<file path="src/rtl/ctr_64.sv">
// ctr_64 : modulo-64 up/down counter split into a 4-bit low field (rg_a)
// and a 2-bit high field (bit_a). The full count is {bit_a, rg_a}.
// Priority on each edge: clr, then ld, then count (en) up or down, else hold.
// tc is combinational from the registered count and the current direction.
// Optional build macro: CTR64_SATURATE_EN makes counting stop at 63 (up)
// or 0 (down) instead of wrapping. ld and clr are not affected by it.
module ctr_64 #(
  parameter int LO_W = 4,
  parameter int HI_W = 2
) (
  input  logic                 clock,
  input  logic                 rst,
  input  logic                 en,
  input  logic                 up,
  input  logic                 clr,
  input  logic                 ld,
  input  logic [LO_W+HI_W-1:0] ld_val,
  output logic [LO_W-1:0]      rg_a,
  output logic [HI_W-1:0]      bit_a,
  output logic                 tc
);

  localparam int CNT_W   = LO_W + HI_W;
  localparam int MAX_CNT = 2**CNT_W - 1;

`ifdef CTR64_SATURATE_EN
  localparam bit SAT = 1'b1;
`else
  localparam bit SAT = 1'b0;
`endif

  logic [LO_W-1:0] lo_q, lo_d;
  logic [HI_W-1:0] hi_q, hi_d;

  // True when the count sits at the end of travel for the given direction:
  // 63 when counting up, 0 when counting down.
  function automatic logic at_limit(input logic [LO_W-1:0] lo,
                                    input logic [HI_W-1:0] hi,
                                    input logic            dir_up);
    if (dir_up) return ({hi, lo} == CNT_W'(MAX_CNT));
    else        return ({hi, lo} == '0);
  endfunction

  // Low field always steps by one; it wraps 15->0 up and 0->15 down.
  function automatic logic [LO_W-1:0] step_lo(input logic [LO_W-1:0] lo,
                                              input logic            dir_up);
    if (dir_up) return lo + LO_W'(1);
    else        return lo - LO_W'(1);
  endfunction

  // High field moves only on the low-field carry (15->0) or borrow (0->15),
  // in the same edge as the low-field wrap.
  function automatic logic [HI_W-1:0] step_hi(input logic [HI_W-1:0] hi,
                                              input logic [LO_W-1:0] lo,
                                              input logic            dir_up);
    if (dir_up) return hi + HI_W'(&lo);
    else        return hi - HI_W'(~|lo);
  endfunction

  // Next-state selection in priority order; saturation only blocks counting.
  always_comb begin
    lo_d = lo_q;
    hi_d = hi_q;
    if (clr) begin
      lo_d = '0;
      hi_d = '0;
    end else if (ld) begin
      lo_d = ld_val[LO_W-1:0];
      hi_d = ld_val[CNT_W-1:LO_W];
    end else if (en && !(SAT && at_limit(lo_q, hi_q, up))) begin
      lo_d = step_lo(lo_q, up);
      hi_d = step_hi(hi_q, lo_q, up);
    end
  end

  // Count register; reset clears it immediately, independent of the clock.
  always_ff @(posedge clock or negedge rst) begin
    if (!rst) begin
      lo_q <= '0;
      hi_q <= '0;
    end else begin
      lo_q <= lo_d;
      hi_q <= hi_d;
    end
  end

  assign rg_a  = lo_q;
  assign bit_a = hi_q;
  assign tc    = at_limit(lo_q, hi_q, up);

endmodule

</file>
<file path="config.mk">
export PLATFORM = asap7
export DESIGN_NAME = ctr_64
export DESIGN_NICKNAME = d
export VERILOG_FILES = /design/src/rtl/ctr_64.sv
export SDC_FILE = /design/constraint.sdc
export NUM_CORES = 1
export LEC_CHECK = 0
export BUFFER_PORTS_ARGS = -buffer_cell BUFx2_ASAP7_75t_R
export CAP_MARGIN = 25
export CORE_UTILIZATION = 45
export CORNER = BC
export DETAILED_ROUTE_END_ITERATION = 6
export GPL_TIMING_DRIVEN = 1
export HOLD_SLACK_MARGIN = 5.0
export PLACE_DENSITY_LB_ADDON = 0.1
export SYNTH_ARGS = -nofsm -noshare
export SYNTH_HDL_FRONTEND = slang
export SYNTH_SLANG_ARGS = --single-unit
</file>
<file path="constraint.sdc">
# times in ps, capacitances in fF
create_clock -name clock -period 170 [get_ports clock]
set_clock_uncertainty 10 [all_clocks]
set_input_delay 8.5 -clock clock [delete_from_list [all_inputs] [get_ports clock]]
set_output_delay 8.5 -clock clock [all_outputs]
set_load 1 [all_outputs]
</file>
==> impl_metrics.csv, run 1 <==
group,metric,value,unit
layout,areaGrowthSynthToFinish,50.6,%
setup_path,rr_worst_depth,6,
yosys,ys_top_cells_by_count,"7 x INVx1, 6 x AND2x2, 6 x DFFASRHQNx1",
timing,max_freq,5520,MHz
route,wl_per_cell,1.23,µm
layout,finalInstanceArea,11.2,µm²
floorplanning,dieHeight,6.07,µm
route,dr.pass1.iters,4,
cts,htree_levels,1,
global_route,grt_max_degree,10,
layout,fillers,90,
power,swShare,32.4,%
floorplanning,initial_core_util,49.4,%
floorplanning,core,15.1,µm²
global_route,grt_pass1_vias,620,
setup_path,cpPeakStageDelay,43,ps
global_route,m2_usage,12.3,%
cts,numCtsBuffers,3,
setup_path,crit_path_end_kind,"register",
power,p_leak,6.40,nW
setup_path,r2r-start,"rg_a[0]",
route,m4_length,20,µm
place,portBuffers,18,
setup_path,cp-start-kind,"register",
timing,hold_viol,0,
global_route,grt.busiest_layer,"M2",
power,intPower,111,µW
yosys,synthTopCellsByArea,"DFFASRHQNx1 30%, AND2x2 7.0%, XNOR2x2 6.4%",
hold_path,whs_path_depth,3,
route,drt_drc_violations_left,0,
setup_path,cpMaxStageDelayCell,"DFFASRHQNx1",
yosys,synth_seq_cells,6,
global_route,grtUsageTotal,5.84,%
setup_path,crit_fanout,2,
place,gp_congestion,0.504,
flow_run,maxCapViolations,0,
layout,final_cell_count_no_fill,126,
place,place_area,9.91,µm²
route,wl_m3,70,µm
floorplanning,rows,14,
cts,root_buffer,"BUFx2",
status,violations,"negative setup slack",
floorplanning,dieArea,36.9,µm²
layout,multiInputGateArea,4.53,µm²
yosys,synthCells,58,
yosys,yosysMostFrequentCell,"INVx1",
yosys,avgSynthCellArea,0.129,µm²
route,first_iter_violations,16,
yosys,ys_types,26,
cts,cts_tree,"built",
layout,ff_latch_area,2.27,µm²
power,clockPowerShare,25.0,%
cts,clk_path_buf_depth,2,
hold_path,hold_path.class,"in -> reg",
layout,nNetsFinal,113,
timing,period_share,106,%
yosys,syn_area,7.47,µm²
layout,drive_gt1_share,64.3,%
route,viasPerCell,5.04,
cts,cts.sinks,6,
yosys,ys_warn_count,1,
timing,drv_slew,0,
setup_path,cp_data_arrival_time,184,ps
yosys,ys_async_sr_fraction,100,%
power,p_comb_share,45.6,%
yosys,synth_ff_type,"DFFASRHQNx1",
setup_path,crit_required,173,ps
route,drt-total-wl,155,µm
cts,path_clk_slew,9,ps
timing,layout_setup_ws,-11.0,ps
power,powerDensity,14700,nW/µm²
setup_path,setup.worst_path.class,"reg -> reg",
power,p_sw,53.5,µW
timing,layout_min_cycle_time,181,ps
yosys,synth_top_area_share,30.5,%
global_route,use_m4,2.60,%
route,ant_nets,0,
route,wl_m2,50,µm
global_route,grt_pass1_wl,259,µm
yosys,ys_seq_area_share,30.5,%
setup_path,r2r_end,"rg_a[2]",
timing,max_slew_margin,86.8,%
floorplanning,num_io_pins,19,
power,pwr-share-seq,29.5,%
hold_path,worstHoldStart,"clr",
setup_path,crit_path_frequent_cell,"XNOR2x2",
floorplanning,chipWidth,6.07,µm
route,num_vias,635,
timing,setup_viol,4,
layout,antenna_cells,0,
hold_path,hold_path_end,"rg_a[0]",
setup_path,crit_chain,"BUFx3 -> FAx1 -> XNOR2x2 -> AND2x2 -> XNOR2x2 -> OA211x2",
power,ir_drop,0.00284,V
yosys,yosysTopAreaCell,"DFFASRHQNx1",
global_route,grt_use_m3,10.5,%
status,status,"complete, but fails checks",
place,dp_cells,110,
cts,clk_latency,26,ps
timing,rsz0062_at_grt,"yes",
global_route,gr-total-overflow,0,
timing,tightestPinTransition,42.3,ps
setup_path,r2r_slack,-11,ps
place,hpwl,116,µm
==> cell type report <==
type / count / share of cell area (%)
clock buffers: 3 / 1.95
inverters: 10 / 4.54
multi-input cells: 39 / 40.3
flip-flops and latches: 6 / 20.2
well taps: 28 / 7.26
tie cells: 6 / 2.33
repair buffers: 34 / 23.3
==> stage by stage <==
step | utilization [%] | total power [mW] | worst slack (ps) | TNS, ps | hold slack, ps
after floorplan | - | 0.0947 | -14.9 | -18.1 | -18.4
after global placement | 65.6 | 0.113 | -4.83 | -8.36 | 2.78
after detailed placement | 65.6 | 0.113 | -5.38 | -9.05 | 2.68
after CTS | 73.6 | 0.164 | -9.40 | -19.7 | 5.68
after global routing | 74.4 | 0.171 | -14.1 | -41.7 | 7.17
final | 74.4 | 0.165 | -11.0 | -27.9 | 7.52
==> state kept, by name, indices dropped and copies added (netlist names) <==
signal,flops
bit_a,2
rg_a,4
==> worst max-delay path, delay by kind of cell (launching register included) <==
kind	cells	cell delay (ps)
AO/OA/AOI/OAI	1	18
XOR/XNOR	2	48
adder cells (fa/ha/maj)	1	17
buffers and inverters	1	18
flip-flops	1	43
AND/OR/NAND/NOR	1	14
==> routing by layer <==
metal  vias to the layer above  part of all wire [%]
M1                         262                     -
M2                         317                    32
M3                          43                    45
M4                          13                    13
M5                           0                   8.4
M6                           0                     0
M7                           -                     0
==> placed cells by master, fill, tap and decap left out <==
cell type and n:
OR2x2 2, AO221x2 1, DFFASRHQNx1 6, AO22x2 1, NOR2x2 1, AND4x1 1
AO21x1 2, OR3x1 2, OR3x2 1, NOR2x1 3, XNOR2x1 2, XNOR2x2 3
OA21x2 2, INVx4 1, AO32x1 1, AO21x2 1, BUFx3 7, TIEHIx1 6
BUFx2 29, AND4x2 1, AND3x1 4, BUFx4f 1, AND5x2 1, FAx1 1
INVx1 7, OA211x2 3, AND2x2 6, INVx2 2
==> worst max-delay path by stage <==
stage | from | cells after the start | end
2_1_floorplan | rg_a[0] | 5 | rg_a[2]
3_3_place_gp | rg_a[0] | 6 | rg_a[3]
3_5_place_dp | rg_a[0] | 6 | rg_a[3]
4_1_cts | rg_a[1] | 6 | tc
5_1_grt | rg_a[0] | 6 | tc
6_report | rg_a[0] | 6 | rg_a[2]
==> power by group through the flow <==
stage	registers [mW]	clock network [mW]	logic, mW
2_1_floorplan	0.0517	0	0.0429
3_3_place_gp	0.0495	0	0.0637
3_5_place_dp	0.0497	0	0.0637
4_1_cts	0.0484	0.0417	0.0736
5_1_grt	0.0488	0.0437	0.0784
6_report	0.0485	0.0412	0.0751
==> cells by family after synthesis <==
family                     Yosys count  synth area share (%)
buffers and inverters               12                  8.98
adders and majority gates            1                  2.73
and+or+nand+nor                     22                  29.3
xor gates and xnor gates             5                  11.1
DFF                                  6                  30.5
AOI/OAI and AO/OA                   11                  16.8
other                                1                 0.586
==> timing repair <==
action | CTS | global route
endpoints found under the setup margin | 5 | 5
resized for setup | 2 | 1
pin swaps | 2 | 3
hold buffers | 8 | 1
setup buffers | 4 | 0
hold endpoints to repair | 10 | 1
Note: power is estimated with default switching activity, not from simulation.
==> run 2: changes to the inputs <==
--- a/config.mk
+++ b/config.mk
@@ -9,10 +9,12 @@
 export CAP_MARGIN = 25
 export CORE_UTILIZATION = 45
 export CORNER = BC
+export CTS_BUF_LIST = BUFx4_ASAP7_75t_R BUFx8_ASAP7_75t_R
 export DETAILED_ROUTE_END_ITERATION = 6
 export GPL_TIMING_DRIVEN = 1
 export HOLD_SLACK_MARGIN = 5.0
 export PLACE_DENSITY_LB_ADDON = 0.1
+export REMOVE_ABC_BUFFERS = 1
 export SYNTH_ARGS = -nofsm -noshare
 export SYNTH_HDL_FRONTEND = slang
 export SYNTH_SLANG_ARGS = --single-unit
==> constraint.sdc (replaced) <==
# times in ps, capacitances in fF
create_clock -name clock -period 210 [get_ports clock]
set_clock_uncertainty 10 [all_clocks]
set_input_delay 10.5 -clock clock [delete_from_list [all_inputs] [get_ports clock]]
set_output_delay 10.5 -clock clock [all_outputs]
set_load 1 [all_outputs]
==> impl_metrics.csv, run 2 (synthesis gave the netlist of run 1 again) <==
group,metric,value,unit
timing,hold_viol,0,
setup_path,crit_required,190,ps
route,num_vias,632,
route,drt_drc_violations_left,0,
cts,root_buffer,"BUFx4",
cts,clk_latency,33,ps
layout,finalInstanceArea,11.2,µm²
timing,tightestPinTransition,50.7,ps
power,ir_drop,0.00276,V
timing,worst_hold_slack,8.83,ps
layout,areaGrowthSynthToFinish,50.4,%
setup_path,setup.worst_path.class,"reg -> out",
floorplanning,initial_core_util,49.4,%
floorplanning,dieArea,36.9,µm²
setup_path,crit_fanout,5,
place,place_area,9.83,µm²
floorplanning,num_io_pins,19,
timing,layout_min_cycle_time,202,ps
route,wl_per_cell,1.14,µm
cts,clk_path_buf_depth,2,
power,powerDensity,13000,nW/µm²
place,portBuffers,18,
timing,drv_slew,0,
layout,post-route-util,74.3,%
setup_path,cp_data_arrival_time,181,ps
route,ant_nets,0,
floorplanning,chipWidth,6.07,µm
setup_path,cpPeakStageDelay,48,ps
floorplanning,dieHeight,6.07,µm
place,gp_congestion,0.487,
layout,final_common_cell,"BUFx2",
timing,max_slew_margin,84.2,%
place,hpwl,113,µm
layout,nNetsFinal,114,
timing,setup_viol,0,
global_route,grt_pass1_wl,265,µm
status,status,"finished, final reports clean",
timing,rsz0062_at_grt,"no",
cts,cts_tree,"built",
global_route,grtUsageTotal,5.80,%
hold_path,hold_path.class,"in -> reg",
global_route,grt_max_degree,10,
setup_path,cp-start-kind,"register",
power,p_leak,6.20,nW
layout,drive_gt1_share,63.6,%
layout,largest_reg_flops,4,
floorplanning,core,15.1,µm²
cts,cts_setup_buffers,0,
global_route,grt_pass1_vias,708,
setup_path,crit_chain,"BUFx3 -> NOR2x1 -> AND4x1 -> AND2x2 -> AO21x1 -> BUFx2",
cts,path_clk_slew,8,ps
timing,period_share,96.2,%
timing,tns,0,ps
cts,cts_hold_buf,15,
cts,cts.sinks,6,
setup_path,cpMaxStageDelayCell,"DFFASRHQNx1",
flow_run,maxCapViolations,0,
route,drt-total-wl,145,µm
layout,antenna_cells,0,
global_route,gr-total-overflow,0,
cts,cts_resized,0,
route,dr.pass1.iters,3,
floorplanning,rows,14,
cts,htree_levels,1,
route,viasPerCell,4.98,
route,first_iter_violations,12,
setup_path,crit_path_end_kind,"output pin",
cts,numCtsBuffers,3,
layout,final_cell_mix,"33 x BUFx2, 7 x INVx1, 6 x AND2x2, 6 x DFFASRHQNx1, 6 x TIEHIx1",
timing,max_freq,4950,MHz
[run 2: power by group]
part / internal (mW) / leakage (nW) / switching (mW) / total (mW)
combinational: 0.0350 / 5.32 / 0.0223 / 0.0573
sequential: 0.0346 / 0.654 / 0.00556 / 0.0402
clock: 0.0339 / 0.228 / 0.0144 / 0.0483
total: 0.104 / 6.20 / 0.0422 / 0.146
[run 2: area by class of cell]
cell class	instances	area (µm²)
Sequential cell	6	2.27
Timing Repair Buffer	35	2.58
Clock buffer	3	0.306
Multi-Input combinational cell	39	4.48
Fill cell	101	3.88
Inverter	10	0.510
Tie cell	6	0.262
Tap cell	28	0.816
[run 2: critical path, delay by kind of cell, from the launching register on]
kind            cells  cell delay [ps]
simple gates        3               52
flops               1               48
buf+inv             2               35
compound gates      1               12
[run 2: final timing paths]
path	start	end	slack, ps	cells after the start
max	rg_a[0]	tc	8	6
max in group asynchronous	rst	rg_a[3]	170	5
max reg2reg	rg_a[0]	rg_a[2]	22	6
min	ld	rg_a[3]	9	3
min reg2reg	bit_a[1]	bit_a[1]	61	3
min in group asynchronous	rst	rg_a[0]	9	5
[run 2: metrics by stage]
stage	instances	worst slack [ps]	power (mW)
after floorplan	61	21.2	0.0744
after global placement	109	31.9	0.0908
after detailed placement	109	30.6	0.0911
after CTS	127	7.68	0.146
after global routing	127	3.35	0.151
final	127	8.07	0.146
[run 2: routing by layer]
metal	wire length [µm]	global-route usage (%)	up-vias
M5	7	2.55	0
M1	-	-	264
M6	0	0	0
M7	0	0	-
M3	70	12.0	30
M2	49	10.7	327
M4	18	3.19	11
